<file path="config.mk">
export PLATFORM = ihp-sg13g2
export DESIGN_NAME = emu_clk_osc
export DESIGN_NICKNAME = d
export VERILOG_FILES = /design/src/rtl/emu_osc_pkg.sv /design/src/rtl/dt_countdown.sv /design/src/rtl/emu_clk_osc.sv
export SDC_FILE = /design/constraint.sdc
export NUM_CORES = 1
export LEC_CHECK = 0
export BUFFER_PORTS_ARGS = -buffer_cell sg13g2_buf_2
export CAP_MARGIN = 0
export CORE_UTILIZATION = 45
export DETAILED_ROUTE_END_ITERATION = 12
export PLACE_DENSITY_LB_ADDON = 0.2
export SLEW_MARGIN = 15
export SYNTH_ARGS = -nofsm -noshare
export SYNTH_HDL_FRONTEND = slang
export SYNTH_SLANG_ARGS = --single-unit
</file>
<file path="constraint.sdc">
create_clock -name clk_i -period 3.1 [get_ports clk_i]
set_clock_uncertainty 0.15 [all_clocks]
set_input_delay 0.465 -clock clk_i [delete_from_list [all_inputs] [get_ports clk_i]]
set_output_delay 0.465 -clock clk_i [all_outputs]
set_load 0.005 [all_outputs]
</file>
<file path="src/rtl/emu_osc_pkg.sv">
// Shared types and helpers for the emulated-clock oscillator.
package emu_osc_pkg;

    typedef enum logic [1:0] {
        ST_IDLE = 2'd0,
        ST_LOW  = 2'd1,
        ST_HIGH = 2'd2
    } osc_state_e;

    localparam int DT_WIDTH_DEF  = 32;
    localparam int CNT_WIDTH_DEF = 16;

    // A zero-length phase would request dt=0 forever and stall emulated time.
    function automatic logic [63:0] clamp_dur(input logic [63:0] x);
        return (x == 64'd0) ? 64'd1 : x;
    endfunction

endpackage

</file>
<file path="src/rtl/dt_countdown.sv">
// Remaining-time register for the current phase: load, compare against the grant, subtract.
module dt_countdown #(
    parameter int DT_WIDTH = 32
) (
    input  logic                clk_i,
    input  logic                rst_n_i,
    input  logic                load_i,
    input  logic [DT_WIDTH-1:0] load_val_i,
    input  logic                dec_i,
    input  logic [DT_WIDTH-1:0] dt_i,
    output logic [DT_WIDTH-1:0] rem_o,
    output logic                done_o,
    output logic                over_o
);

    logic [DT_WIDTH-1:0] rem;

    assign rem_o  = rem;
    assign done_o = (dt_i >= rem);
    assign over_o = (dt_i > rem);

    // Subtraction only happens when the grant is strictly smaller, so it never wraps.
    always_ff @(posedge clk_i or negedge rst_n_i) begin
        if (!rst_n_i) begin
            rem <= '0;
        end else if (load_i) begin
            rem <= load_val_i;
        end else if (dec_i && !done_o) begin
            rem <= rem - dt_i;
        end
    end

endmodule

</file>
<file path="src/rtl/emu_clk_osc.sv">
// Emulated-clock oscillator: requests time to next edge, consumes grants, toggles on exhaustion.
module emu_clk_osc
    import emu_osc_pkg::*;
#(
    parameter int DT_WIDTH  = DT_WIDTH_DEF,
    parameter int CNT_WIDTH = CNT_WIDTH_DEF
) (
    input  logic                 clk_i,
    input  logic                 rst_n_i,
    input  logic [DT_WIDTH-1:0]  t_lo_i,
    input  logic [DT_WIDTH-1:0]  t_hi_i,
    input  logic                 step_i,
    input  logic [DT_WIDTH-1:0]  dt_i,
    output logic [DT_WIDTH-1:0]  dt_req_o,
    output logic                 clk_val_o,
    output logic                 rise_o,
    output logic                 fall_o,
    output logic [CNT_WIDTH-1:0] edge_cnt_o,
    output logic                 overrun_o
);

    osc_state_e          state;
    logic [DT_WIDTH-1:0] lo_dur, hi_dur, load_val, rem;
    logic                active, load, done, over, phase_end;

    assign lo_dur    = DT_WIDTH'(clamp_dur(64'(t_lo_i)));
    assign hi_dur    = DT_WIDTH'(clamp_dur(64'(t_hi_i)));
    assign active    = (state != ST_IDLE);
    assign phase_end = active && step_i && done;
    assign load      = (state == ST_IDLE) || phase_end;
    assign load_val  = (state == ST_LOW) ? hi_dur : lo_dur;
    assign dt_req_o  = rem;

    dt_countdown #(.DT_WIDTH(DT_WIDTH)) u_countdown (
        .clk_i      (clk_i),
        .rst_n_i    (rst_n_i),
        .load_i     (load),
        .load_val_i (load_val),
        .dec_i      (active && step_i),
        .dt_i       (dt_i),
        .rem_o      (rem),
        .done_o     (done),
        .over_o     (over)
    );

    always_ff @(posedge clk_i or negedge rst_n_i) begin
        if (!rst_n_i) begin
            state      <= ST_IDLE;
            clk_val_o  <= 1'b0;
            rise_o     <= 1'b0;
            fall_o     <= 1'b0;
            edge_cnt_o <= '0;
            overrun_o  <= 1'b0;
        end else begin
            rise_o <= 1'b0;
            fall_o <= 1'b0;
            case (state)
                ST_IDLE: begin
                    state     <= ST_LOW;
                    clk_val_o <= 1'b0;
                end
                ST_LOW: begin
                    if (phase_end) begin
                        state      <= ST_HIGH;
                        clk_val_o  <= 1'b1;
                        rise_o     <= 1'b1;
                        edge_cnt_o <= edge_cnt_o + CNT_WIDTH'(1);
                        overrun_o  <= overrun_o | over;
                    end
                end
                ST_HIGH: begin
                    if (phase_end) begin
                        state     <= ST_LOW;
                        clk_val_o <= 1'b0;
                        fall_o    <= 1'b1;
                        overrun_o <= overrun_o | over;
                    end
                end
                default: state <= ST_IDLE;
            endcase
        end
    end

endmodule

</file>
==> flow_metrics.env <==
export IMPL_synth_commonest_cells="o21ai_1 (88), nand2_1 (67), dfrbpq_1 (54), inv_1 (45)"
export IMPL_instances_no_fill=853
export IMPL_start_util=0.465
export IMPL_rsz0062_at_grt="false"
export IMPL_clkPwrFrac=0.094
export IMPL_root_buffer="buf_8"
export IMPL_cts_path_max_buffers=2
export IMPL_dr_pass1_iters=4
export IMPL_setup_worst_path_class="in -> reg"
export IMPL_cts_tree="done"
export IMPL_synthToLayoutAreaGrowth_pct=18.2
export IMPL_path_clk_slew_ns=0.03
export IMPL_grt_pass1_vias=5502
export IMPL_multiInputGateArea_sq_um=5590
export IMPL_antenna_left=0
export IMPL_p_switching_mw=1.67
export IMPL_synth_most_common_cell="o21ai_1"
export IMPL_internal_power_mw=2.50
export IMPL_cp_slowest_cell="nor4_2"
export IMPL_cts_inserted_buffers=9
export IMPL_dieArea_sq_um=30600
export IMPL_arrival_ns=2.66
export IMPL_grt_max_degree=9
export IMPL_ys_warn_count=1
export IMPL_min_period_over_period=0.889
export IMPL_avgViaCountPerCell=6.44
export IMPL_drt_initial_drc_count=339
export IMPL_core_area_sq_um=18900
export IMPL_ctsResizeCount=0
export IMPL_synth_area_leaders="dfrbpq_1 (30%), o21ai_1 (9.1%), xnor2_1 (6.4%)"
export IMPL_synthesis_area_sq_um=8810
export IMPL_powerDensity_nw_per_um2=401
export IMPL_fp_row_count=36
export IMPL_clock_sinks=54
export IMPL_num_antenna_cells=0
export IMPL_max_freq_mhz=363
export IMPL_grt_ovfl_total=0
export IMPL_place_area_sq_um=10200
export IMPL_p_sw_frac=0.400
export IMPL_finalPower_mw=4.17
export IMPL_synth_top_area_cell="dfrbpq_1"
export IMPL_critPathTopFamily="simple AND/OR/NAND/NOR gates"
export IMPL_num_io_pins=151
export IMPL_n_tap_cell=0
export IMPL_ys_seq_area_frac=0.300
export IMPL_wl_microns=23600
export IMPL_critical_path_buf_inv_count=1
export IMPL_avgSynthCellArea_sq_um=12.9
export IMPL_numPortBuffers=150
export IMPL_synth_compound_area_share=0.194
export IMPL_slowest_delay_ns=0.33
export IMPL_antenna_found_initial=0
export IMPL_worstSkewPairLatency_ns=0.18
export IMPL_fin_nets=952
export IMPL_grt_pass1_wl_microns=36200
export IMPL_grt_use_total=0.101
export IMPL_placed_cells=842
export IMPL_hpwl_microns=19700
export IMPL_fin_setup_tns_ns=0
export IMPL_drv_slew=0
export IMPL_vias=5497
export IMPL_synth_comb_area_leader="simple AND/OR/NAND/NOR gates"
export IMPL_syn_nets=784
export IMPL_cts_htree_levels=3
export IMPL_cp_max_fo=8
export IMPL_postCtsSetupRepairBufs=0
export IMPL_syn_inst=685
export IMPL_slew_headroom=0.825
export IMPL_drv_fanout=0
export IMPL_path_cells="buf_2, nor2b_2, o21ai_1, a221oi_1, o21ai_1, nor3_2, o21ai_1, and2_1, o21ai_1, nand2_2, nor4_2, and4_2, nand3_1, xnor2_1"
export IMPL_period_minus_slack_ns=2.76
export IMPL_hold_viol=0
export IMPL_cp_start_kind="input pin"
export IMPL_vdd_drop_max_mv=5.32
export IMPL_cellLeakagePower_nw=585
export IMPL_min_path_type="reg -> reg"
export IMPL_gp_congestion=0.587
export IMPL_worstMarginPinSlew_ns=0.439
export IMPL_synth_top_cell_area_share=0.300
export IMPL_yosysUniqueCellTypes=34
export IMPL_synth_xor_area_share=0.0923
export IMPL_die_y_microns=175
export IMPL_status="complete, no violations"
export IMPL_nFillCells=1105
export IMPL_combPwrFrac=0.531
export IMPL_drive_above_1_share=0.195
export IMPL_ys_ff_latch=54
export IMPL_power_frac_seq=0.375
export IMPL_setup_viol=0
export IMPL_synth_simple_area_share=0.303
export IMPL_place_ws_ns=0.145
export IMPL_fin_ws_ns=0.344
export IMPL_ctsHoldBuffers=0
export IMPL_die_w_microns=175
export IMPL_drv_cap=0
export IMPL_synth_ff_type="dfrbpq_1"
export IMPL_wl_per_cell_microns=27.6
export IMPL_path_common_cell="o21ai_1"
export IMPL_drc=0
export IMPL_critPathRequiredTime_ns=3.01
export IMPL_crit_path_end_kind="flop"
export IMPL_synthMuxAreaShare=0.0455
export IMPL_regArea_sq_um=2650
export IMPL_design_area_sq_um=10400
power by group through the flow:
stage | Clock (mW) | Sequential (mW) | Combinational (mW)
finish | 0.392 | 1.57 | 2.21
global route | 0.429 | 1.60 | 2.45
CTS | 0.405 | 1.56 | 2.20
detailed placement | 0 | 1.57 | 2.19
global placement | 0 | 1.56 | 2.14
floorplan | 0 | 1.47 | 1.61
kinds of logic after synthesis:
family	after synthesis
AOI/OAI and AO/OA	172
muxes	22
xor gates and xnor gates	56
DFF	54
buffers and inverters	86
and+or+nand+nor	295
state kept, by name, summed over array words and instances (netlist names):
register	cells
u_countdown.rem_o	32
edge_cnt_o	16
state	2
clk_val_o	1
fall_o	1
overrun_o	1
rise_o	1
path summary, 6_finish.rpt:
kind / startpoint / end / slack [ns] / cells past startpoint
min in group asynchronous: rst_n_i / u_countdown.rem_o[8] / 0.35 / 1
setup / recovery: dt_i[0] / edge_cnt_o[15] / 0.34 / 14
max in group asynchronous: rst_n_i / u_countdown.rem_o[23] / 1.71 / 4
hold reg to reg: edge_cnt_o[15] / edge_cnt_o[15] / 0.13 / 1
hold / removal: edge_cnt_o[15] / edge_cnt_o[15] / 0.13 / 1
setup reg to reg: u_countdown.rem_o[18] / edge_cnt_o[15] / 0.49 / 13
per-stage QoR:
stage | hold slack [ns] | util
2_1_floorplan | 0.118 | -
3_3_place_gp | 0.120 | 0.538
3_5_place_dp | 0.128 | 0.538
4_1_cts | 0.136 | 0.550
5_1_grt | 0.157 | 0.550
6_report | 0.132 | 0.550
cell type report:
| type | count | share of cell area |
|---|---|---|
| clock buffer | 9 | 0.0204 |
| inverter | 45 | 0.0235 |
| multi-input combinational | 545 | 0.537 |
| timing repair buffer | 198 | 0.164 |
| clock inverter | 2 | 0.00105 |
| sequential | 54 | 0.254 |
metal layers:
| layer | routed length, microns | global-route usage | vias to the layer above | part of all wire |
|---|---|---|---|---|
| Metal4 | 618 | 0.00103 | 0 | 0.026 |
| Metal1 | - | - | 2784 | - |
| Metal3 | 11100 | 0.169 | 132 | 0.47 |
| Metal2 | 11900 | 0.243 | 2581 | 0.50 |
| Metal5 | 0 | 0 | - | 0 |
cell usage in the layout, fill, tap and decap left out, drive strengths merged:
cell    netlist  routed
xor2         17      17
nor2b        24      24
nand2b       27      27
o21ai        88      88
buf          41     207
nor4         23      23
nand3        31      31
nand3b        4       4
or2           6       6
nor3         29      29
nand4        21      21
nand2        68      68
and4          4       4
a21oi        39      39
xnor2        39      39
dfrbpq       54      54
a221oi       13      13
and3          8       8
a21o         13      13
or4           1       1
or3           1       1
inv          45      47
mux2         22      22
nor2         38      38
a22oi        19      19
and2         10      10
No activity file was read; power rests on OpenSTA's default activity.
